The PDK used here is IHP SG13G2 with a modified .lib file: the timing, capacitance and power values were changed, while the .lef, .gds and wire RC files are unchanged. All results below are for the modified .lib, and differ from what the original PDK gives.

File: config.mk
export PLATFORM = ihp-sg13g2
export DESIGN_NAME = tacky_packer
export DESIGN_NICKNAME = d
export VERILOG_FILES = /design/src/rtl/tacky_packer_pkg.sv /design/src/rtl/tacky_packer_word_fifo.sv /design/src/rtl/tacky_packer.sv
export SDC_FILE = /design/constraint.sdc
export NUM_CORES = 1
export LEC_CHECK = 0
export BUFFER_PORTS_ARGS = -buffer_cell sg13g2_buf_1
export CAP_MARGIN = 20
export CORE_ASPECT_RATIO = 1.1
export CORE_MARGIN = 22
export CORE_UTILIZATION = 45
export DETAILED_ROUTE_END_ITERATION = 6
export LIB_FILES = /design/modified/sg13g2_stdcell_typ_1p20V_25C.lib
export PLACE_DENSITY = 0.67
export SLEW_MARGIN = 20
export SYNTH_ARGS = -nofsm -noshare
export SYNTH_HDL_FRONTEND = slang
export SYNTH_HIERARCHICAL = 1
export SYNTH_SLANG_ARGS = --single-unit
File: constraint.sdc
create_clock -name clk -period 4 [get_ports clk]
set_clock_uncertainty 0.1 [all_clocks]
set_input_delay 0.8 -clock clk [delete_from_list [all_inputs] [get_ports clk]]
set_output_delay 0.8 -clock clk [all_outputs]
set_load 0.01 [all_outputs]
File: src/rtl/tacky_packer_pkg.sv
// Shared definitions for the Tacky instruction packer: opcodes, word
// field positions, filler bytes, op classification and FSM state type.
package tacky_defs;

  // Short opcodes (8-bit ops, one per half word)
  localparam logic [4:0] OPnot  = 5'b00000;
  localparam logic [4:0] OPand  = 5'b00001;
  localparam logic [4:0] OPor   = 5'b00010;
  localparam logic [4:0] OPxor  = 5'b00011;
  localparam logic [4:0] OPadd  = 5'b00100;
  localparam logic [4:0] OPsub  = 5'b00101;
  localparam logic [4:0] OPjr   = 5'b10000;  // last short opcode; always closes a word

  // Long opcodes (full 16-bit word)
  localparam logic [4:0] OPjnz8 = 5'b11001;
  localparam logic [4:0] OPjz8  = 5'b11010;
  localparam logic [4:0] OPjp8  = 5'b11011;
  localparam logic [4:0] OPcf8  = 5'b11100;
  localparam logic [4:0] OPci8  = 5'b11101;
  localparam logic [4:0] OPpre  = 5'b11110;
  localparam logic [4:0] OPsys  = 5'b11111;

  // Word field ranges: slot 1 = bits 15:8, slot 2 = bits 7:0
  localparam int OPCODE1_HI = 15;
  localparam int OPCODE1_LO = 11;
  localparam int REG1_HI    = 10;
  localparam int REG1_LO    = 8;
  localparam int IMM8_HI    = 7;
  localparam int IMM8_LO    = 0;
  localparam int OPCODE2_HI = 7;
  localparam int OPCODE2_LO = 3;
  localparam int REG2_HI    = 2;
  localparam int REG2_LO    = 0;

  // Architectural no-op halves: "or $0,$0" and "or $1,$1"
  localparam logic [7:0] FILL1 = 8'h10;
  localparam logic [7:0] FILL2 = 8'h11;

  // Most words a single accepted op can produce
  localparam int MAX_PUSH = 3;

  typedef enum logic [1:0] {
    OP_SHORT = 2'd0,
    OP_LONG  = 2'd1,
    OP_RSVD  = 2'd2
  } op_class_t;

  typedef enum logic {
    ST_EMPTY = 1'b0,
    ST_HOLD  = 1'b1
  } pack_state_t;

  function automatic op_class_t op_class(input logic [4:0] op);
    op_class_t c;
    if (op <= OPjr) begin
      c = OP_SHORT;
    end else if (op >= OPjnz8) begin
      c = OP_LONG;
    end else begin
      c = OP_RSVD;
    end
    return c;
  endfunction

  function automatic logic [15:0] pre_word(input logic [7:0] val);
    return {OPpre, 3'b000, val};
  endfunction

endpackage

File: src/rtl/tacky_packer_word_fifo.sv
// Output word FIFO: up to three in-order pushes and one pop per cycle,
// reports its free-entry count so the packer can throttle input.
module tacky_word_fifo
  import tacky_defs::*;
#(
  parameter int DEPTH = 4,
  parameter int WIDTH = 16
) (
  input  logic                         clk,
  input  logic                         reset,
  input  logic [1:0]                   push_cnt,
  input  logic [WIDTH-1:0]             push_data [0:3],
  input  logic                         out_ready,
  output logic                         out_valid,
  output logic [WIDTH-1:0]             out_word,
  output logic [$clog2(DEPTH+1)-1:0]   free
);

  localparam int PTR_W = $clog2(DEPTH);
  localparam int CNT_W = $clog2(DEPTH + 1);
  localparam logic [PTR_W+1:0] DEPTH_W = (PTR_W + 2)'(DEPTH);

  logic [WIDTH-1:0] mem [0:DEPTH-1];
  logic [PTR_W-1:0] rd_ptr;
  logic [PTR_W-1:0] wr_ptr;
  logic [CNT_W-1:0] count;
  logic             pop;

  // Pointer advance with wrap; DEPTH need not be a power of two.
  function automatic logic [PTR_W-1:0] wrap_add(input logic [PTR_W-1:0] p,
                                                input logic [1:0] k);
    logic [PTR_W+1:0] s;
    s = {2'b00, p} + (PTR_W + 2)'(k);
    if (s >= DEPTH_W) begin
      s = s - DEPTH_W;
    end else begin
      s = s;
    end
    return s[PTR_W-1:0];
  endfunction

  assign pop       = out_valid && out_ready;
  assign out_valid = (count != {CNT_W{1'b0}});
  assign out_word  = out_valid ? mem[rd_ptr] : {WIDTH{1'b0}};
  assign free      = CNT_W'(DEPTH) - count;

  // Storage, pointers and occupancy; reset discards all queued words.
  always_ff @(posedge clk or posedge reset) begin
    if (reset) begin
      rd_ptr <= {PTR_W{1'b0}};
      wr_ptr <= {PTR_W{1'b0}};
      count  <= {CNT_W{1'b0}};
      for (int i = 0; i < DEPTH; i++) begin
        mem[i] <= {WIDTH{1'b0}};
      end
    end else begin
      for (int i = 0; i < MAX_PUSH; i++) begin
        if (i < int'(push_cnt)) begin
          mem[wrap_add(wr_ptr, 2'(i))] <= push_data[i];
        end
      end
      wr_ptr <= wrap_add(wr_ptr, push_cnt);
      rd_ptr <= pop ? wrap_add(rd_ptr, 2'd1) : rd_ptr;
      count  <= count + CNT_W'(push_cnt) - CNT_W'(pop);
    end
  end

endmodule

File: src/rtl/tacky_packer.sv
// Tacky instruction packer: pairs short ops into 16-bit words, pads with
// filler halves, and inserts pre words so long immediates arrive intact.
module tacky_packer
  import tacky_defs::*;
#(
  parameter int OFIFO_DEPTH = 4
) (
  input  logic        clk,
  input  logic        reset,
  input  logic        in_valid,
  output logic        in_ready,
  input  logic [4:0]  in_op,
  input  logic [2:0]  in_reg,
  input  logic [15:0] in_imm,
  input  logic        in_acc,
  input  logic        flush,
  input  logic        pre_inval,
  output logic        out_valid,
  input  logic        out_ready,
  output logic [15:0] out_word,
  output logic        err
);

  localparam int FREE_W = $clog2(OFIFO_DEPTH + 1);

  pack_state_t       state;
  pack_state_t       state_next;
  logic [7:0]        pend;
  logic [7:0]        pend_next;
  logic [7:0]        trk;
  logic [7:0]        trk_next;
  logic              trk_known;
  logic              trk_known_next;
  logic              err_next;
  logic              known_eff;
  logic              accept;
  logic [7:0]        in_byte;
  logic [1:0]        push_cnt;
  logic [15:0]       push_words [0:3];
  logic [FREE_W-1:0] free;

  assign in_ready  = !reset && (free >= FREE_W'(MAX_PUSH));
  assign accept    = in_valid && in_ready;
  assign in_byte   = {in_op, in_reg};
  // A same-cycle invalidate takes effect before this op's pre check.
  assign known_eff = trk_known && !pre_inval;

  // Packing decisions: words to push this cycle and next FSM/tracker state.
  always_comb begin
    state_next     = state;
    pend_next      = pend;
    trk_next       = trk;
    trk_known_next = known_eff;
    err_next       = 1'b0;
    push_cnt       = 2'd0;
    for (int i = 0; i < 4; i++) begin
      push_words[i] = 16'h0000;
    end

    if (accept) begin
      case (op_class(in_op))
        OP_SHORT: begin
          if (in_acc) begin
            // Slot-2 byte completes the open word, or pairs with a filler.
            push_words[push_cnt] = {(state == ST_HOLD) ? pend : FILL1, in_byte};
            push_cnt   = push_cnt + 2'd1;
            state_next = ST_EMPTY;
          end else begin
            if (state == ST_HOLD) begin
              push_words[push_cnt] = {pend, FILL2};
              push_cnt = push_cnt + 2'd1;
            end else begin
              push_cnt = push_cnt;
            end
            if (in_op == OPjr) begin
              push_words[push_cnt] = {in_byte, FILL2};
              push_cnt   = push_cnt + 2'd1;
              state_next = ST_EMPTY;
            end else begin
              pend_next  = in_byte;
              state_next = ST_HOLD;
            end
          end
        end
        OP_LONG: begin
          if (state == ST_HOLD) begin
            push_words[push_cnt] = {pend, FILL2};
            push_cnt = push_cnt + 2'd1;
          end else begin
            push_cnt = push_cnt;
          end
          state_next = ST_EMPTY;
          case (in_op)
            OPpre: begin
              push_words[push_cnt] = pre_word(in_imm[7:0]);
              push_cnt       = push_cnt + 2'd1;
              trk_next       = in_imm[7:0];
              trk_known_next = 1'b1;
            end
            OPsys: begin
              push_words[push_cnt] = {OPsys, 11'b000_0000_0000};
              push_cnt = push_cnt + 2'd1;
            end
            default: begin
              // Emit pre only when the core's pre may differ from imm[15:8].
              if (!known_eff || (in_imm[15:8] != trk)) begin
                push_words[push_cnt] = pre_word(in_imm[15:8]);
                push_cnt       = push_cnt + 2'd1;
                trk_next       = in_imm[15:8];
                trk_known_next = 1'b1;
              end else begin
                trk_next = trk;
              end
              push_words[push_cnt] = {in_op, in_reg, in_imm[7:0]};
              push_cnt = push_cnt + 2'd1;
            end
          endcase
        end
        default: begin
          err_next = 1'b1;
        end
      endcase
    end else begin
      err_next = 1'b0;
    end

    // Flush closes a held slot-1 byte after the op, if a FIFO entry is left.
    if (flush && (state_next == ST_HOLD) && (free > FREE_W'(push_cnt))) begin
      push_words[push_cnt] = {pend_next, FILL2};
      push_cnt   = push_cnt + 2'd1;
      state_next = ST_EMPTY;
    end else begin
      state_next = state_next;
    end
  end

  // FSM state, held byte, pre tracker and error pulse registers.
  always_ff @(posedge clk or posedge reset) begin
    if (reset) begin
      state     <= ST_EMPTY;
      pend      <= 8'h00;
      trk       <= 8'h00;
      trk_known <= 1'b1;
      err       <= 1'b0;
    end else begin
      state     <= state_next;
      pend      <= pend_next;
      trk       <= trk_next;
      trk_known <= trk_known_next;
      err       <= err_next;
    end
  end

  tacky_word_fifo #(
    .DEPTH (OFIFO_DEPTH),
    .WIDTH (16)
  ) u_fifo (
    .clk       (clk),
    .reset     (reset),
    .push_cnt  (push_cnt),
    .push_data (push_words),
    .out_ready (out_ready),
    .out_valid (out_valid),
    .out_word  (out_word),
    .free      (free)
  );

endmodule
File: ihp-sg13g2_excerpts/config.mk
# Excerpt of ihp-sg13g2/config.mk
# A value set with ?= is a default, which the design's own settings replace.
export DONT_USE_CELLS += \
sg13g2_lgcp_1 \
sg13g2_sighold \
sg13g2_slgcp_1 \
sg13g2_dfrbp_2
export IO_PLACER_V ?= Metal2
export IO_PLACER_H ?= Metal3
export CORE_MARGIN ?= 17.5
export PLACE_DENSITY ?= 0.65
export MIN_ROUTING_LAYER    ?= Metal2
export MAX_ROUTING_LAYER    ?= Metal5
File: ihp-sg13g2_excerpts/tech.lef
# Excerpt of ihp-sg13g2/lef/sg13g2_tech.lef
LAYER Metal2
  TYPE ROUTING ;
  DIRECTION VERTICAL ;
  PITCH 0.48 ;
  WIDTH 0.20 ;
END Metal2
LAYER Metal3
  TYPE ROUTING ;
  DIRECTION HORIZONTAL ;
  PITCH 0.42 ;
  WIDTH 0.20 ;
END Metal3
LAYER Metal4
  TYPE ROUTING ;
  DIRECTION VERTICAL ;
  PITCH 0.48 ;
  WIDTH 0.20 ;
END Metal4
LAYER Metal5
  TYPE ROUTING ;
  DIRECTION HORIZONTAL ;
  PITCH 0.42 ;
  WIDTH 0.20 ;
END Metal5
# Excerpt of ihp-sg13g2/lef/sg13g2_stdcell.lef
SITE CoreSite
  CLASS CORE ;
  SIZE 0.48 BY 3.78 ;
END CoreSite
File: ihp-sg13g2_excerpts/setRC.tcl
# Excerpt of ihp-sg13g2/setRC.tcl
# Resistance in kohm and capacitance in pF, per um of wire. Final timing uses extracted values instead.
set_layer_rc -layer Metal2 -resistance 2.53519E-03 -capacitance 1.69121E-04
set_layer_rc -layer Metal3 -resistance 1.54329E-03 -capacitance 1.82832E-04
set_layer_rc -layer Metal4 -resistance 6.31424E-04 -capacitance 1.66454E-04
set_layer_rc -layer Metal5 -resistance 6.84051E-04 -capacitance 8.57431E-05
set_wire_rc -signal -resistance 2.07259E-03 -capacitance 1.73072E-04
set_wire_rc -clock -resistance 2.48603E-03 -capacitance 1.44812E-04
File: ihp-sg13g2_excerpts/modified/cells.lib
/* modified .lib (not the original values) */
/* An excerpt, not the whole library; the values are the modified ones that the flow read. Cells:
   for some kinds of gate, the type with the most total area after synthesis of run 1. Some cells of
   the worst setup path after synthesis of run 1 are included. Delay tables are given for some arcs
   of that path, cut to the rows and columns near its slews and loads. Of an arc's conditions, only
   those that set its delay on the path are kept. The other tables are samples, cut to their first
   index points. Other cells, attributes and tables are omitted. */
/* /design/modified/sg13g2_stdcell_typ_1p20V_25C.lib (modified) */
library (sg13g2_stdcell_typ_1p20V_25C) {
  delay_model : table_lookup;
  capacitive_load_unit (1,pf);
  leakage_power_unit : "1pW";
  time_unit : "1ns";
  voltage_unit : "1V";
  nom_voltage : 1.2;
  power_lut_template (POWER_7x7ds1) {
    variable_1 : input_transition_time;
    variable_2 : total_output_net_capacitance;
  }
  lu_table_template (TIMING_DELAY_7x7ds1) {
    variable_1 : input_net_transition;
    variable_2 : total_output_net_capacitance;
  }
  power_lut_template (passive_POWER_7x1ds1) {
    variable_1 : input_transition_time;
  }
  cell (sg13g2_a221oi_1) {
    area : 14.5152;
    pin (Y) {
      direction : "output";
      function : "!((A1*A2)+(B1*B2)+C1)";
      timing () {
        related_pin : "A2";
        timing_sense : negative_unate;
        timing_type : combinational;
        when : "(A1 * B1 * !B2 * !C1)";
        cell_rise (TIMING_DELAY_7x7ds1) {
          index_1 ("0.0186, 0.0966");
          index_2 ("0.001, 0.0234");
          values ( \
            "0.174373, 0.46787", \
            "0.218865, 0.51421" \
          );
        }
      }
    }
    pin (A1) {
      direction : "input";
      capacitance : 0.00255123;
    }
    pin (A2) {
      direction : "input";
      capacitance : 0.00258212;
    }
    pin (B1) {
      direction : "input";
      capacitance : 0.0025151;
    }
    pin (B2) {
      direction : "input";
      capacitance : 0.00259771;
    }
    pin (C1) {
      direction : "input";
      capacitance : 0.00245607;
    }
  }
  cell (sg13g2_a22oi_1) {
    area : 10.8486;
    cell_leakage_power : 161.083;
    pin (Y) {
      direction : "output";
      function : "!((A1*A2)+(B1*B2))";
      internal_power () {
        related_pin : "B2";
        rise_power (POWER_7x7ds1) {
          index_1 ("0.0186, 0.0966");
          index_2 ("0.001, 0.0234, 0.039");
          values ( \
            "0.00357755, 0.00391537, 0.00389907", \
            "0.00321145, 0.00360276, 0.00368629" \
          );
        }
      }
    }
    pin (A1) {
      direction : "input";
      capacitance : 0.0026691;
    }
    pin (A2) {
      direction : "input";
      capacitance : 0.00266229;
    }
    pin (B1) {
      direction : "input";
      capacitance : 0.00261257;
    }
    pin (B2) {
      direction : "input";
      capacitance : 0.00259324;
    }
  }
  cell (sg13g2_and2_1) {
    area : 9.072;
    cell_leakage_power : 123.849;
    pin (X) {
      direction : "output";
      function : "(A*B)";
      timing () {
        related_pin : "A";
        timing_sense : positive_unate;
        timing_type : combinational;
        cell_rise (TIMING_DELAY_7x7ds1) {
          index_1 ("0.0186, 0.0966");
          index_2 ("0.001, 0.0234, 0.039");
          values ( \
            "0.0716013, 0.145889, 0.193088", \
            "0.106366, 0.181705, 0.228822" \
          );
        }
      }
    }
    pin (A) {
      direction : "input";
      capacitance : 0.0031782;
    }
    pin (B) {
      direction : "input";
      capacitance : 0.00317015;
    }
  }
  cell (sg13g2_buf_8) {
    area : 23.5872;
    cell_leakage_power : 1039.04;
    pin (X) {
      direction : "output";
      function : "A";
      timing () {
        related_pin : "A";
        timing_sense : positive_unate;
        timing_type : combinational;
        cell_fall (TIMING_DELAY_7x7ds1) {
          index_1 ("0.0186, 0.0966");
          index_2 ("0.001, 0.1872");
          values ( \
            "0.095822, 0.195448", \
            "0.152301, 0.253766" \
          );
        }
      }
    }
    pin (A) {
      direction : "input";
      capacitance : 0.00736657;
    }
  }
  cell (sg13g2_dfrbpq_1) {
    area : 48.9888;
    cell_leakage_power : 428.833;
    pin (Q) {
      direction : "output";
      function : "IQ";
      timing () {
        related_pin : "CLK";
        timing_sense : non_unate;
        timing_type : rising_edge;
        cell_rise (TIMING_DELAY_7x7ds1) {
          index_1 ("0.0186, 0.0966, 0.174");
          index_2 ("0.001, 0.0234, 0.039");
          values ( \
            "0.251662, 0.356705, 0.426444", \
            "0.312152, 0.41812, 0.488046", \
            "0.353479, 0.459253, 0.52916" \
          );
        }
      }
    }
    pin (CLK) {
      direction : "input";
      capacitance : 0.00232653;
      internal_power () {
        rise_power (passive_POWER_7x1ds1) {
          index_1 ("0.0186, 0.0966, 0.174");
          values ( \
            "0.0118201, 0.0114067, 0.011435" \
          );
        }
      }
    }
    pin (D) {
      direction : "input";
      capacitance : 0.00119248;
    }
    pin (RESET_B) {
      direction : "input";
      capacitance : 0.00427279;
    }
    ff (IQ,IQN) {
      clear : "RESET_B'";
      clocked_on : "CLK";
      next_state : "D";
    }
  }
  cell (sg13g2_inv_1) {
    area : 5.4432;
    cell_leakage_power : 64.2633;
    pin (Y) {
      direction : "output";
      function : "!(A)";
      timing () {
        related_pin : "A";
        timing_sense : negative_unate;
        timing_type : combinational;
        cell_rise (TIMING_DELAY_7x7ds1) {
          index_1 ("0.0186, 0.0966, 0.174");
          index_2 ("0.001, 0.0234");
          values ( \
            "0.0390729, 0.161304", \
            "0.0756835, 0.24202", \
            "0.0939727, 0.305957" \
          );
        }
      }
    }
    pin (A) {
      direction : "input";
      capacitance : 0.00232263;
    }
  }
  cell (sg13g2_mux2_1) {
    area : 18.144;
    cell_leakage_power : 337.484;
    pin (X) {
      direction : "output";
      function : "(!S*A0)+(S*A1)";
      timing () {
        related_pin : "A0";
        timing_sense : positive_unate;
        timing_type : combinational;
        cell_rise (TIMING_DELAY_7x7ds1) {
          index_1 ("0.0186, 0.0966, 0.174");
          index_2 ("0.001, 0.0234, 0.039");
          values ( \
            "0.103424, 0.195873, 0.253983", \
            "0.149915, 0.242799, 0.301036", \
            "0.181552, 0.275605, 0.334029" \
          );
        }
      }
    }
    pin (A0) {
      direction : "input";
      capacitance : 0.00264152;
    }
    pin (A1) {
      direction : "input";
      capacitance : 0.00274038;
    }
    pin (S) {
      direction : "input";
      capacitance : 0.00479779;
    }
  }
  cell (sg13g2_nand2_1) {
    area : 7.2576;
    cell_leakage_power : 99.1196;
    pin (Y) {
      direction : "output";
      function : "!(A*B)";
    }
    pin (A) {
      direction : "input";
      capacitance : 0.00282821;
    }
    pin (B) {
      direction : "input";
      capacitance : 0.00291856;
    }
  }
  cell (sg13g2_nand4_1) {
    area : 10.8864;
    pin (Y) {
      direction : "output";
      function : "!(A*B*C*D)";
      timing () {
        related_pin : "B";
        timing_sense : negative_unate;
        timing_type : combinational;
        cell_fall (TIMING_DELAY_7x7ds1) {
          index_1 ("0.0186, 0.0966, 0.174");
          index_2 ("0.001, 0.0234");
          values ( \
            "0.0769211, 0.269134", \
            "0.104873, 0.303723", \
            "0.124779, 0.336523" \
          );
        }
      }
    }
    pin (A) {
      direction : "input";
      capacitance : 0.00281361;
    }
    pin (B) {
      direction : "input";
      capacitance : 0.00295013;
    }
    pin (C) {
      direction : "input";
      capacitance : 0.00296849;
    }
    pin (D) {
      direction : "input";
      capacitance : 0.00293935;
    }
  }
  cell (sg13g2_nor2_2) {
    area : 10.8864;
    pin (Y) {
      direction : "output";
      function : "!(A+B)";
      timing () {
        related_pin : "B";
        timing_sense : negative_unate;
        timing_type : combinational;
        cell_fall (TIMING_DELAY_7x7ds1) {
          index_1 ("0.0186, 0.0966");
          index_2 ("0.0234, 0.039, 0.0648");
          values ( \
            "0.0757005, 0.103437, 0.149075", \
            "0.138409, 0.17401, 0.225691" \
          );
        }
      }
    }
    pin (A) {
      direction : "input";
      capacitance : 0.00626759;
    }
    pin (B) {
      direction : "input";
      capacitance : 0.00605267;
    }
  }
  cell (sg13g2_nor2b_1) {
    area : 9.072;
    cell_leakage_power : 157.612;
    pin (Y) {
      direction : "output";
      function : "!(A+!B_N)";
    }
    pin (A) {
      direction : "input";
      capacitance : 0.00315736;
    }
    pin (B_N) {
      direction : "input";
      capacitance : 0.0024472;
    }
  }
  cell (sg13g2_o21ai_1) {
    area : 9.072;
    cell_leakage_power : 146.902;
    pin (Y) {
      direction : "output";
      function : "!((A1+A2)*B1)";
      timing () {
        related_pin : "A1";
        timing_sense : negative_unate;
        timing_type : combinational;
        cell_fall (TIMING_DELAY_7x7ds1) {
          index_1 ("0.174, 0.3294");
          index_2 ("0.001, 0.0234");
          values ( \
            "0.156402, 0.358959", \
            "0.193958, 0.442915" \
          );
        }
      }
      internal_power () {
        related_pin : "B1";
        rise_power (POWER_7x7ds1) {
          index_1 ("0.0186, 0.0966");
          index_2 ("0.001, 0.0234");
          values ( \
            "0.00284813, 0.00371182", \
            "0.0025902, 0.00331488" \
          );
        }
      }
    }
    pin (A1) {
      direction : "input";
      capacitance : 0.00340527;
    }
    pin (A2) {
      direction : "input";
      capacitance : 0.00337401;
    }
    pin (B1) {
      direction : "input";
      capacitance : 0.00324173;
    }
  }
  cell (sg13g2_or3_1) {
    area : 12.7008;
    pin (X) {
      direction : "output";
      function : "(A+B+C)";
      timing () {
        related_pin : "B";
        timing_sense : positive_unate;
        timing_type : combinational;
        cell_rise (TIMING_DELAY_7x7ds1) {
          index_1 ("0.174, 0.3294");
          index_2 ("0.001, 0.0234, 0.039");
          values ( \
            "0.183463, 0.282956, 0.346028", \
            "0.237593, 0.34047, 0.403867" \
          );
        }
      }
    }
    pin (A) {
      direction : "input";
      capacitance : 0.00274988;
    }
    pin (B) {
      direction : "input";
      capacitance : 0.00267929;
    }
    pin (C) {
      direction : "input";
      capacitance : 0.00254726;
    }
  }
  cell (sg13g2_or4_1) {
    area : 14.5152;
    cell_leakage_power : 203.539;
    pin (X) {
      direction : "output";
      function : "(A+B+C+D)";
    }
    pin (A) {
      direction : "input";
      capacitance : 0.00274312;
    }
    pin (B) {
      direction : "input";
      capacitance : 0.00264698;
    }
    pin (C) {
      direction : "input";
      capacitance : 0.00261225;
    }
    pin (D) {
      direction : "input";
      capacitance : 0.00252523;
    }
  }
  cell (sg13g2_tielo) {
    area : 7.2576;
    cell_leakage_power : 77.5163;
    pin (L_LO) {
      direction : "output";
      function : "0";
    }
  }
  cell (sg13g2_xnor2_1) {
    area : 14.5152;
    cell_leakage_power : 237.616;
    pin (Y) {
      direction : "output";
      function : "!(A^B)";
      timing () {
        related_pin : "A";
        timing_sense : non_unate;
        timing_type : combinational;
        cell_rise (TIMING_DELAY_7x7ds1) {
          index_1 ("0.0186, 0.0966");
          index_2 ("0.001, 0.0234, 0.039");
          values ( \
            "0.0603797, 0.206921, 0.306745", \
            "0.090951, 0.242627, 0.342856" \
          );
        }
      }
    }
    pin (A) {
      direction : "input";
      capacitance : 0.00511583;
    }
    pin (B) {
      direction : "input";
      capacitance : 0.00463036;
    }
  }
}
# results with the modified .lib
# --- Word-level counts from Yosys, hierarchy flattened ---
# Index checks and enable logic that the tools add are counted.
word_totals:
  reg_bits: 90
  input_bits: 31
  output_inout_bits: 19
  wordCells: 186
classes:
  n_addsub: 16
  n_lt_le_gt_ge: 27
  eq_ne: 5
  n_mux: 91
  bitwise_logic: 12
  reduce_logical: 23
ops:
  columns: ["operator", "count"]
  rows:
  - ["$mux 64", 10]
  - ["$bwmux 64", 8]
  - ["$mux 16", 17]
  - ["$pmux 64 s2", 2]
  - ["$demux 16 s2", 7]
  - ["$mux 2", 25]
  - ["$mux 48", 1]
  - ["$mux 8", 6]
  - ["$and 44x44->44", 1]
  - ["$not 44->44", 1]
  - ["$ge 3x3->1 const B", 12]
  - ["$bmux 16 s2", 1]
  - ["$not 2->3", 8]
  - ["$lt 3x1->1 const B", 7]
  - ["$or 20x20->20", 1]
  - ["$pmux 8 s2", 1]
  - ["$eq 5x5->1 const B", 3]
  - ["$logic_and 1x1->1", 13]
  - ["$mux 1", 10]
  - ["$sub 2x1->2 const B", 5]
  - ["$add 2x1->2 const B", 4]
  - ["$ne 8x8->1", 1]
  - ["$add 2x1->3 const B", 2]
  - ["$ge 5x5->1 const B", 1]
  - ["22 further kinds", 27]

# --- Longest topological paths before layout ---
# Gate-level depths: netlist of run 1.
logic_depth:
  ltp_word: 33
  mapped_depth: 19
  ltp_nobuf: 13

# --- Modules after synthesis ---
# The synthesis of run 1 kept the hierarchy.
by_module_without_submodules:
  columns: ["mod", "n_inst", "cells_per_inst", "area_per_inst_um2", "seq_area_each_um2"]
  rows:
  - ["tacky_word_fifo", 1, 589, 8959.1, 3478.2]
  - ["tacky_packer", 1, 326, 4325.1, 930.8]

# --- Worst setup path after synthesis of run 1 ---
# No wires, ideal clock.
synth_timing:
  path_kind: "input-to-reg"
  from: "input in_op[2]"
  to: "register u_fifo/mem[17] (netlist name)"
  setup_time_ns: 0.225
  t_arrival_ns: 3.454
  required_time_ns: 3.675
  path_slack_ns: 0.221
  stages: 15
  n_path_buf: 5
  cell_sequence: "buf_4 nand4_1 nand2b_1 a221oi_1 or3_1 nand3_1 buf_4 o21ai_1 buf_8 nor2_2 or2_1 buf_8 buf_8 a221oi_1 o21ai_1"
synth_between:
  elab_cells_between_ends: 48
  cone_classes: "add/sub: 1; order compare: 8; eq/ne: 4; mux: 29; bitwise: 1; reduce/logical: 5"
synth_rtl:
  columns: ["element", "line_no", "rtl"]
  rows:
  - ["start: declaration", "tacky_packer.sv:12", "input logic [4:0] in_op,"]
  - ["$ge 5x5->1", "tacky_packer_pkg.sv:57", "end else if (op >= OPjnz8) begin"]
  - ["$mux 2", "tacky_packer_pkg.sv:57", null]
  - ["$mux 2", "tacky_packer_pkg.sv:55", "if (op <= OPjr) begin"]
  - ["$mux 2", "tacky_packer.sv:60", "if (accept) begin"]
  - ["$eq 2x1->1 or $logic_not 2->1 (tied branches)", "tacky_packer.sv:61", "case (op_class(in_op))"]
  - ["$pmux 2 s2 or $pmux 1 s2 (tied branches)", "tacky_packer.sv:61", null]
  - ["$mux 2 or $mux 1 (tied branches)", "tacky_packer.sv:60", null]
  - ["$gt 3x2->1 or $logic_and 1x1->1 (tied branches)", "tacky_packer.sv:128", "if (flush && (state_next == ST_HOLD) && (free > FREE_W'(push_cnt))) begin"]
  - ["$logic_and 1x1->1", "tacky_packer.sv:128", null]
  - ["$mux 2 (*)", "tacky_packer.sv:128", null]
  - ["named net push_cnt[1]", "tacky_packer.sv:38", "logic [1:0] push_cnt;"]
  - ["$lt 1x2->1", "tacky_packer_word_fifo.sv:58", "if (i < int'(push_cnt)) begin"]
  - ["$mux 64", "tacky_packer_word_fifo.sv:58", null]
  - ["$bwmux 64", "tacky_packer_word_fifo.sv:59", "mem[wrap_add(wr_ptr, 2'(i))] <= push_data[i];"]
  - ["$mux 64", "tacky_packer_word_fifo.sv:58", null]
  - ["$bwmux 64", "tacky_packer_word_fifo.sv:59", null]
  - ["$mux 64 (*)", "tacky_packer_word_fifo.sv:58", null]
  - ["end signal: indexed assignment", "tacky_packer_word_fifo.sv:54", "mem[i] <= {WIDTH{1'b0}};"]
  - ["end signal: indexed assignment", "tacky_packer_word_fifo.sv:59", null]
  - ["end: declaration", "tacky_packer_word_fifo.sv:23", "logic [WIDTH-1:0] mem [0:DEPTH-1];"]
# Mark *: on every way through the listed nets, which the timed path passes. The rest lies on a longest branch. The select of a mux whose other input is x is not followed.
# A chain may end at the register's enable or synchronous reset.

# --- Final worst setup path of run 1 ---
layout_timing:
  from: "register u_fifo.count[0]"
  to: "register u_fifo/mem[54] (netlist name)"
layout_between:
  elab_cells_between_ends: 29
  cone_classes: "add/sub: 2; order compare: 7; mux: 14; bitwise: 1; reduce/logical: 5"
layout_rtl:
  columns: ["element", "line_no", "rtl"]
  rows:
  - ["start: declaration", "tacky_packer_word_fifo.sv:26", "logic [CNT_W-1:0] count;"]
  - ["start signal: assignment", "tacky_packer_word_fifo.sv:52", "count <= {CNT_W{1'b0}};"]
  - ["start signal: assignment", "tacky_packer_word_fifo.sv:64", "count <= count + CNT_W'(push_cnt) - CNT_W'(pop);"]
  - ["$sub 3x3->3 (*)", "tacky_packer_word_fifo.sv:45", "assign free = CNT_W'(DEPTH) - count;"]
  - ["named net free[2]", "tacky_packer.sv:40", "logic [FREE_W-1:0] free;"]
  - ["$ge 3x2->1", "tacky_packer.sv:42", "assign in_ready = !reset && (free >= FREE_W'(MAX_PUSH));"]
  - ["$logic_and 1x1->1", "tacky_packer.sv:42", null]
  - ["$logic_and 1x1->1", "tacky_packer.sv:43", "assign accept = in_valid && in_ready;"]
  - ["$mux 2 or $mux 1 (tied branches)", "tacky_packer.sv:60", null]
  - ["$gt 3x2->1 or $logic_and 1x1->1 (tied branches)", "tacky_packer.sv:128", null]
  - ["$logic_and 1x1->1", "tacky_packer.sv:128", null]
  - ["$mux 2 (*)", "tacky_packer.sv:128", null]
  - ["named net push_cnt[1]", "tacky_packer.sv:38", null]
  - ["$lt 1x2->1", "tacky_packer_word_fifo.sv:58", null]
  - ["$mux 64", "tacky_packer_word_fifo.sv:58", null]
  - ["$bwmux 64", "tacky_packer_word_fifo.sv:59", null]
  - ["$mux 64", "tacky_packer_word_fifo.sv:58", null]
  - ["$bwmux 64", "tacky_packer_word_fifo.sv:59", null]
  - ["$mux 64 (*)", "tacky_packer_word_fifo.sv:58", null]
# Mark *: on every way through the listed nets, which the timed path passes. The rest lies on a longest branch.

# --- The excerpt's cells in the synthesized netlist of run 1 ---
synth_cell_usage:
  columns: ["cell", "count", "area_um2"]
  rows:
  - ["dfrbpq_1", 90, 4409.0]
  - ["o21ai_1", 127, 1152.1]
  - ["a22oi_1", 70, 759.4]
  - ["mux2_1", 35, 635.0]
  - ["nand2_1", 78, 566.1]
  - ["a221oi_1", 29, 420.9]
  - ["and2_1", 42, 381.0]
  - ["buf_8", 13, 306.6]
  - ["inv_1", 51, 277.6]
  - ["nor2b_1", 25, 226.8]
  - ["xnor2_1", 12, 174.2]
  - ["nand4_1", 13, 141.5]
  - ["nor2_2", 7, 76.2]
  - ["or4_1", 4, 58.1]
  - ["or3_1", 2, 25.4]
  - ["tielo", 1, 7.3]
  - ["types not in the excerpt (26)", 316, 3666.9]
  - ["total", 915, 13284.2]

# --- Worst setup path after synthesis of run 1, arc by arc ---
# No wires, ideal clock.
synth_launch:
  path_kind: "input-to-reg"
  port_arrival_ns: 0.8000
synth_arcs:
  columns: ["cell", "pins", "edge_in_out", "in_slew_ns", "fanout", "load_cap_pF", "arc_delay_ns"]
  rows:
  - ["buf_4", "A->X", "rise->rise", 0.0000, 10, 0.0333, 0.1325]
  - ["nand4_1", "B->Y", "rise->fall", 0.0748, 4, 0.0130, 0.2023]
  - ["nand2b_1", "A_N->Y", "fall->fall", 0.1938, 3, 0.0085, 0.1629]
  - ["a221oi_1", "A2->Y", "fall->rise", 0.0830, 2, 0.0054, 0.2688]
  - ["or3_1", "B->X", "rise->rise", 0.2040, 2, 0.0057, 0.2147]
  - ["nand3_1", "C->Y", "rise->fall", 0.0611, 2, 0.0064, 0.1126]
  - ["buf_4", "A->X", "fall->fall", 0.1168, 10, 0.0320, 0.1950]
  - ["o21ai_1", "A2->Y", "fall->rise", 0.0637, 1, 0.0075, 0.2128]
  - ["buf_8", "A->X", "rise->rise", 0.1992, 6, 0.0317, 0.2078]
  - ["nor2_2", "B->Y", "rise->fall", 0.0567, 6, 0.0235, 0.1065]
  - ["or2_1", "B->X", "fall->fall", 0.0835, 1, 0.0072, 0.1898]
  - ["buf_8", "A->X", "fall->fall", 0.0598, 9, 0.0327, 0.1428]
  - ["buf_8", "A->X", "fall->fall", 0.0441, 10, 0.0254, 0.1274]
  - ["a221oi_1", "A2->Y", "fall->rise", 0.0394, 1, 0.0035, 0.2190]
  - ["o21ai_1", "A1->Y", "rise->fall", 0.1766, 1, 0.0012, 0.1588]
synth_capture:
  t_arrival_ns: 3.4538
  required_time_ns: 3.6753
  path_slack_ns: 0.2214

# results with the modified .lib
==> results of run 1 <==
-- worst max-delay path, cell delays in order (launching register included) --
cell and delay [ns]:
dfrbpq_2 0.33, nor2_2 0.12, xor2_1 0.17, a21oi_2 0.14
buf_1 0.22, or2_2 0.30, a221oi_1 0.27, a21o_1 0.26
nor2_2 0.13, o21ai_1 0.19, buf_4 0.26, nor2_2 0.13
or2_2 0.34, buf_8 0.19, a22oi_1 0.15, a21oi_1 0.17
a21o_1 0.20
-- metal layers --
metal	global-route usage	vias up	wire length, um
Metal3	0.154	340	14900
Metal1	-	3827	-
Metal2	0.225	3662	15800
Metal4	0.00589	8	2440
Metal5	0	-	20
-- flip-flops by register name (all words and copies together), names as in the netlist --
name and flops:
u_fifo/mem 64, pend 8, trk 8, u_fifo/count 3, u_fifo/rd_ptr 2, u_fifo/wr_ptr 2, err 1, state 1
trk_known 1
-- final cells by class --
cell class | instances | area, um2 | area share
Multi-Input combinational cell | 691 | 7570 | 0.498
Sequential cell | 90 | 4410 | 0.290
Timing Repair Buffer | 271 | 2110 | 0.139
Clock buffer | 17 | 749 | 0.0493
Inverter | 56 | 332 | 0.0218
Clock inverter | 6 | 32.7 | 0.00215
-- repair_timing --
action                                  CTS  global route
pin swaps                                 1            21
endpoints found under the setup margin    1            64
setup buffers                             0            10
resized for setup                         0            24
-- final timing paths --
| kind | startpoint | slack (ns) | endpoint | cells after the start |
|---|---|---|---|---|
| worst min-delay path | u_fifo/mem[14] | 0.34 | u_fifo/mem[14] | 2 |
| worst max-delay path | u_fifo/count[0] | 0.16 | u_fifo/mem[54] | 16 |
| min in group asynchronous | reset | 0.95 | err | 3 |
| worst min register to register | u_fifo/mem[14] | 0.34 | u_fifo/mem[14] | 2 |
| worst max register to register | u_fifo/count[0] | 0.16 | u_fifo/mem[54] | 16 |
| max in group asynchronous | reset | 1.67 | u_fifo/mem[31] | 6 |
-- power by group --
| part | internal, uW | switching (uW) |
|---|---|---|
| Sequential | 1790 | 169 |
| Clock | 576 | 257 |
| Combinational | 834 | 741 |
| Total | 3200 | 1170 |
-- metrics by stage --
stage	instances	hold WS [ns]	setup TNS, ns
6_report	1131	0.338	0
3_3_place_gp	1098	0.305	-8.80
3_5_place_dp	1098	0.315	-6.94
5_1_grt	1131	0.355	-0.402
4_1_cts	1121	0.339	0
2_1_floorplan	914	0.290	0
==> impl_metrics.toml, run 1 <==
[status]
outcome = "finished with violations"
violations = "max-fanout violations"

[cells_and_area]
fillCellCount = 1725
nets = 1158
mostFrequentLayoutCells = "230 x buf_1, 127 x o21ai_1, 89 x dfrbpq_1"
n_antenna_cell = 0
mostFrequentLayoutCell = "buf_1"
fin_util = 0.523
area_growth_pct = 14.5
post_route_cells_drive_above_1_share = 0.0840
design_area_um2 = 15200

[timing]
setup_viol = 0
slew_headroom = 0.711
period_minus_slack_ns = 3.84
fin_crit_sh = 0.961
tightest_slew_ns = 0.723
hold_viol = 0
drv_fanout = 1
fmax_mhz = 260
slew_viol_final = 0
worst_slack_ns = 0.156

[route]
drcViolationCount = 0
dr.pass1.iters = 5
detail_route.wl_per_cell_um = 29.4
detail_route.wirelength_mm = 33.2
detail-route-antenna-nets = 0
viasPerCell = 6.93
drtIter0Drc = 528
vias = 7837

[power]
powerDensity_nw_per_um2 = 287
power_leakage_uw = 1.23
vdd_drop_max_uv = 6040
total_power_uw = 4370

[floorplan]
pin_count = 50
die_x_um = 208
taps = 0
dieArea_um2 = 46600
rows = 47
die-height_um = 224
initial_core_util = 0.457
design.core.area_um2 = 29100

[clock_network]
ctsHoldBuffers = 0
clockBufferDepth = 2
clk_latency_ns = 0.46
htreeDepth = 4
cts_buffers = 17
ctsRootBufferMaster = "buf_8"
cts_sinks = 90
tritoncts = "done"
clkSlewWorstSetupHoldPaths_ns = 0.05

[flow_run]
max-cap-violations = 0

[synthesis]
yosysWarnings = 4
syn_inst = 914
syn_area_um2 = 13300
syn_nets = 945
avgSynthCellArea_um2 = 14.5

[grt]
grt-ovfl-total = 0
grt_max_degree = 17
grt_pass1_wl_mm = 51.0
grt_usage = 0.0944
antenna_found_initial = 0
grt_pass1_vias = 7722

[critical_path]
endpoint_kind = "register"
crit_arrival_ns = 4.02
cp_max_fo = 7
crit_type = "register to register"
critPathRequiredTime_ns = 4.18
cp-start-kind = "register"

[placed_design]
routabilityCongestion = 0.534
dpl_cell_area_um2 = 14200
pre_cts_slack_ns = -0.228
portBuffers = 49
hpwl_mm = 27.2

[hold_path]
hold_class = "register to register"
Power figures use the tool's default switching activity.
==> run 2, diff against run 1 <==
PLACE_DENSITY = 0.62   (was 0.67)
SLEW_MARGIN = 25   (was 20)
# results with the modified .lib
==> run 2 against run 1 <==
  * The flow still finishes with violations (max-fanout violations)
  * Critical endpoint is now u_fifo/mem[11]
  * Critical path type unchanged
  * Setup slack better by 0.035 ns
  * Global-route usage is 0.42 points higher
  * Cell count increased by 2.6%
  * Sequential power about the same
==> impl_metrics.toml, run 2 (synthesis results as in run 1) <==
[placed_design]
hpwl_mm = 28.3
routabilityCongestion = 0.547
portBuffers = 49
dpl_cell_area_um2 = 14500
pre_cts_slack_ns = -0.266

[cells_and_area]
nets = 1187
reg.largest.list = "u_fifo/mem: 64 flops, pend: 8 flops, trk: 8 flops"
n_antenna_cell = 0
design_area_um2 = 15500
regMostFlops = "u_fifo/mem"
area_growth_pct = 16.5
mostFrequentLayoutCells = "244 x buf_1, 127 x o21ai_1, 89 x dfrbpq_1"
largest_reg_flops = 64
post_route_cells_drive_above_1_share = 0.0948
mostFrequentLayoutCell = "buf_1"

[floorplan]
die_x_um = 208
design.core.area_um2 = 29100
initial_core_util = 0.457
pin_count = 50
die-height_um = 224
taps = 0
rows = 47
dieArea_um2 = 46600

[timing]
setup_viol = 0
slew_viol_final = 0
hold_viol = 0
period_minus_slack_ns = 3.81
slew_headroom = 0.721
rsz0062_at_grt = "true"
worst_slack_ns = 0.191
fin_crit_sh = 0.952
setup_tns_ns = 0
tightest_slew_ns = 0.699
fmax_mhz = 263
drv_fanout = 1

[critical_path]
reg2reg_from = "u_fifo/count[0]"
crit_arrival_ns = 3.94
endpoint_kind = "register"
cp_max_fo = 8
r2r_cells = 15
crit_type = "register to register"
critPathRequiredTime_ns = 4.13
rrSetupSlack_ns = 0.19
reg2reg_to = "u_fifo/mem[11]"
cp-start-kind = "register"

[route]
vias = 7981
detail_route.wl_per_cell_um = 29.9
highest_layer = "Metal5"
drt-metal2-wl_mm = 16.6
detail-route-antenna-nets = 0
dr.pass1.iters = 5
wl_metal4_mm = 2.45
viasPerCell = 6.88
detail_route.wirelength_mm = 34.6
drtIter0Drc = 577
metal3WireLength_mm = 15.6
drcViolationCount = 0

[status]
violations = "max-fanout violations"
outcome = "finished with violations"

[flow_run]
max-cap-violations = 0

[hold_path]
hold_class = "register to register"
min_from = "u_fifo/mem[15]"
holdPathStages = 2
hold_end = "u_fifo/mem[15]"

[grt]
grt-ovfl-total = 0
grt_pass1_vias = 7767
grt_pass1_wl_mm = 52.9
antenna_found_initial = 0
grt_usage = 0.0987
grt_max_degree = 17

[clock_network]
ctsRootBufferMaster = "buf_8"
ctsHoldBuffers = 0
tritoncts = "done"
htreeDepth = 4
clkSlewWorstSetupHoldPaths_ns = 0.05
cts_buffers = 17
clk_latency_ns = 0.45
clockBufferDepth = 2
cts_sinks = 90

[power]
power_leakage_uw = 1.22
power_frac_seq = 0.444
netSwitchingPower_uw = 1180
power.share.switching = 0.267
powerDensity_nw_per_um2 = 285
vdd_drop_max_uv = 4770
clockPowerShare = 0.191
power.internal_uw = 3220
p_comb_frac = 0.365
==> run 2: what timing repair did <==
item	in CTS	in global routing
pin swaps	1	9
setup buffers	3	5
gates resized for setup	2	26
setup endpoints to repair	7	65
endpoints found under the hold margin	0	0
==> run 2: worst max-delay path by stage <==
stage / start / endpoint / slack [ns]
after floorplan: in_op[2] / u_fifo/mem[17] / 0.22
after global placement: in_op[2] / u_fifo/mem[7] / -0.17
after detailed placement: in_op[2] / u_fifo/mem[7] / -0.27
after CTS: u_fifo/count[0] / u_fifo/mem[19] / 0.03
after global routing: u_fifo/count[0] / u_fifo/mem[61] / -0.05
final: u_fifo/count[0] / u_fifo/mem[11] / 0.19
==> run 2: routing by layer <==
layer | track usage | vias up
Metal3 | 0.158 | 348
Metal2 | 0.241 | 3743
Metal5 | 0 | -
Metal1 | - | 3888
Metal4 | 0.00458 | 2
==> run 2: area by class of cell <==
| cell class | count | area [um2] |
|---|---|---|
| fillers | 1705 | 13600 |
| flip-flops and latches | 90 | 4410 |
| clock buffers | 17 | 749 |
| clock inverters | 6 | 32.7 |
| multi-input cells | 691 | 7580 |
| repair buffers | 300 | 2370 |
| inverters | 56 | 332 |
==> run 2: critical path, cell delays in order (launching register included) <==
cell and delay, ns:
dfrbpq_2 0.33, nor2_2 0.13, xor2_1 0.18, a21oi_2 0.17
nor4_2 0.33, a221oi_1 0.28, buf_1 0.18, or4_1 0.30
and3_1 0.13, mux2_1 0.24, buf_2 0.21, and2_1 0.14
a21oi_1 0.22, buf_2 0.30, buf_1 0.19, a22oi_1 0.14
==> run 2: power groups by stage <==
stage	Clock (uW)	Combinational [uW]	Sequential, uW
floorplan	0	1240	1900
global placement	0	1550	1970
detailed placement	0	1570	1970
CTS	852	1580	1950
global route	889	1760	1990
finish	840	1610	1950
==> run 2: per-stage QoR <==
step	hold WS, ns	power, uW	util	cells
after floorplan	0.290	3140	-	914
after global placement	0.308	3520	0.499	1129
after detailed placement	0.313	3540	0.499	1129
after CTS	0.334	4390	0.526	1155
after global routing	0.359	4640	0.532	1160
final	0.331	4400	0.532	1160
==> run 3, diff against run 2 <==
BUFFER_PORTS_ARGS = unset   (was -buffer_cell sg13g2_buf_1)
DONT_BUFFER_PORTS = 1   (was unset)
PLACE_DENSITY = 0.6   (was 0.62)
REMOVE_ABC_BUFFERS = 1   (was unset)
# results with the modified .lib
==> run 3 against run 2 <==
  * The flow still finishes with violations (max-fanout violations)
  * Wire length up 0.58%
  * Via count fell by 4.1%
  * Design area decreased by 6.2%
  * Critical path depth decreased by 3
  * Flip-flop and latch count stayed put
  * Setup slack lost 0.017 ns
  * Maximum frequency down 0.45%
  * Sequential power hardly changed
  * Power fell by 2.2%
  * Register-to-register slack got worse by 0.02 ns
  * Largest power group unchanged
==> impl_metrics.toml, run 3 (synthesis results as in run 1) <==
[cells_and_area]
post_route_cells_drive_above_1_share = 0.0924
regMostFlops = "u_fifo/mem"
nets = 1055
mostFrequentLayoutCells = "128 x buf_1, 127 x o21ai_1, 90 x dfrbpq_1"
fin_util = 0.499
n_antenna_cell = 0
reg.largest.list = "u_fifo/mem: 64 flops, pend: 8 flops, trk: 8 flops"
design_area_um2 = 14500
area_growth_pct = 9.22
mostFrequentLayoutCell = "buf_1"
finalNonFillerCells = 1028
largest_reg_flops = 64

[timing]
tightest_slew_ns = 0.757
period_minus_slack_ns = 3.83
fin_crit_sh = 0.956
slew_viol_final = 0
worst_slack_ns = 0.174
hold_viol = 0
fmax_mhz = 261
slew_headroom = 0.698
rsz0062_at_grt = "false"
drv_fanout = 1
holdWs_ns = 0.332
setup_viol = 0

[critical_path]
endpoint_kind = "register"
critPathRequiredTime_ns = 4.10
reg2reg_to = "u_fifo/mem[62]"
reg2reg_from = "u_fifo/count[0]"
rrSetupSlack_ns = 0.17
cp-start-kind = "register"
crit_type = "register to register"
r2r_cells = 12
cp_max_fo = 7
crit_arrival_ns = 3.92

[route]
vias = 7657
dr.pass1.iters = 5
drcViolationCount = 0
detail-route-antenna-nets = 0
viasPerCell = 7.45
drtIter0Drc = 500
detail_route.wl_per_cell_um = 33.9
detail_route.wirelength_mm = 34.8

[floorplan]
initial_core_util = 0.457
pin_count = 50
die_x_um = 208
die-height_um = 224
design.core.area_um2 = 29100
rows = 47
dieArea_um2 = 46600
taps = 0

[clock_network]
tritoncts = "done"
ctsHoldBuffers = 0
cts_buffers = 17
clkSlewWorstSetupHoldPaths_ns = 0.05
cts_sinks = 90
clk_latency_ns = 0.47
clockBufferDepth = 2
ctsRootBufferMaster = "buf_8"
htreeDepth = 4

[hold_path]
hold_class = "register to register"
hold_end = "u_fifo/mem[15]"
holdPathStages = 2
min_from = "u_fifo/mem[15]"

[grt]
grt_pass1_vias = 7406
antenna_found_initial = 0
grt_usage = 0.0997
grt_pass1_wl_mm = 52.6
grt_max_degree = 17
grt-ovfl-total = 0

[flow_run]
max-cap-violations = 0

[power]
powerDensity_nw_per_um2 = 297
power.internal_uw = 3140
power.share.switching = 0.270
netSwitchingPower_uw = 1160
power_leakage_uw = 1.29
power_frac_seq = 0.454
clockPowerShare = 0.196
p_comb_frac = 0.350
vdd_drop_max_uv = 3490

[status]
violations = "max-fanout violations"
outcome = "finished with violations"

[placed_design]
hpwl_mm = 27.6
pre_cts_slack_ns = -0.0978
portBuffers = 0
dpl_cell_area_um2 = 13500
routabilityCongestion = 0.524
placed_cells = 991
[run 3: cell count changes in the layout (fill, tap and decap cells not counted), sizes merged]
cell and delta:
buf -132
[run 3: worst max-delay path, stage by stage, from the launching register on]
cell and delay (ns):
dfrbpq_1 0.36, nor2_2 0.15, xor2_1 0.23, a21oi_2 0.17, nor4_2 0.34, buf_2 0.28
a21o_1 0.22, buf_1 0.15, buf_1 0.27, o21ai_1 0.18, o21ai_1 0.50, o21ai_1 0.35
o21ai_1 0.26
[run 3: cell type report]
class | count | area (um2)
clock buffer | 17 | 749
clock inverter | 6 | 32.7
fill | 1741 | 14600
inverter | 56 | 332
multi-input combinational | 691 | 7590
sequential | 90 | 4410
timing repair buffer | 168 | 1390
[run 3: layer usage]
| metal | wire [um] | GRT usage | share of wire |
|---|---|---|---|
| Metal5 | 31 | 0 | 0.00089 |
| Metal4 | 2370 | 0.00215 | 0.068 |
| Metal3 | 16100 | 0.162 | 0.46 |
| Metal2 | 16400 | 0.242 | 0.47 |
[run 3: how the worst max path moves through the flow]
stage | start | end | slack (ns) | depth (start not counted)
after floorplan | in_op[3] | u_fifo/mem[30] | -2.41 | 10
after global placement | reset | u_fifo/mem[25] | -0.11 | 12
after detailed placement | in_imm[14] | u_fifo/mem[29] | -0.1 | 13
after CTS | u_fifo/count[0] | u_fifo/mem[29] | 0.006 | 15
after global routing | u_fifo/count[0] | u_fifo/mem[23] | 0.01 | 14
final | u_fifo/count[0] | u_fifo/mem[62] | 0.17 | 12
[run 3: per-stage QoR]
stage,total power [uW],setup TNS [ns]
final,4310,0
after global routing,4540,0
after CTS,4290,0
after detailed placement,3450,-1.25
after global placement,3440,-0.949
after floorplan,3050,-143.74
[run 3: power groups by stage]
stage	Clock [uW]	Combinational, uW	Sequential [uW]
after floorplan	0	1060	1990
after global placement	0	1460	1980
after detailed placement	0	1470	1980
after CTS	853	1480	1960
after global routing	896	1650	1990
final	843	1510	1960
[run 3: what timing repair did]
| item | 4_1_cts | 5_1_grt |
|---|---|---|
| endpoints found under the setup margin | 7 | 65 |
| pin swaps | 0 | 11 |
| gates resized for setup | 1 | 31 |
| setup buffers | 0 | 14 |
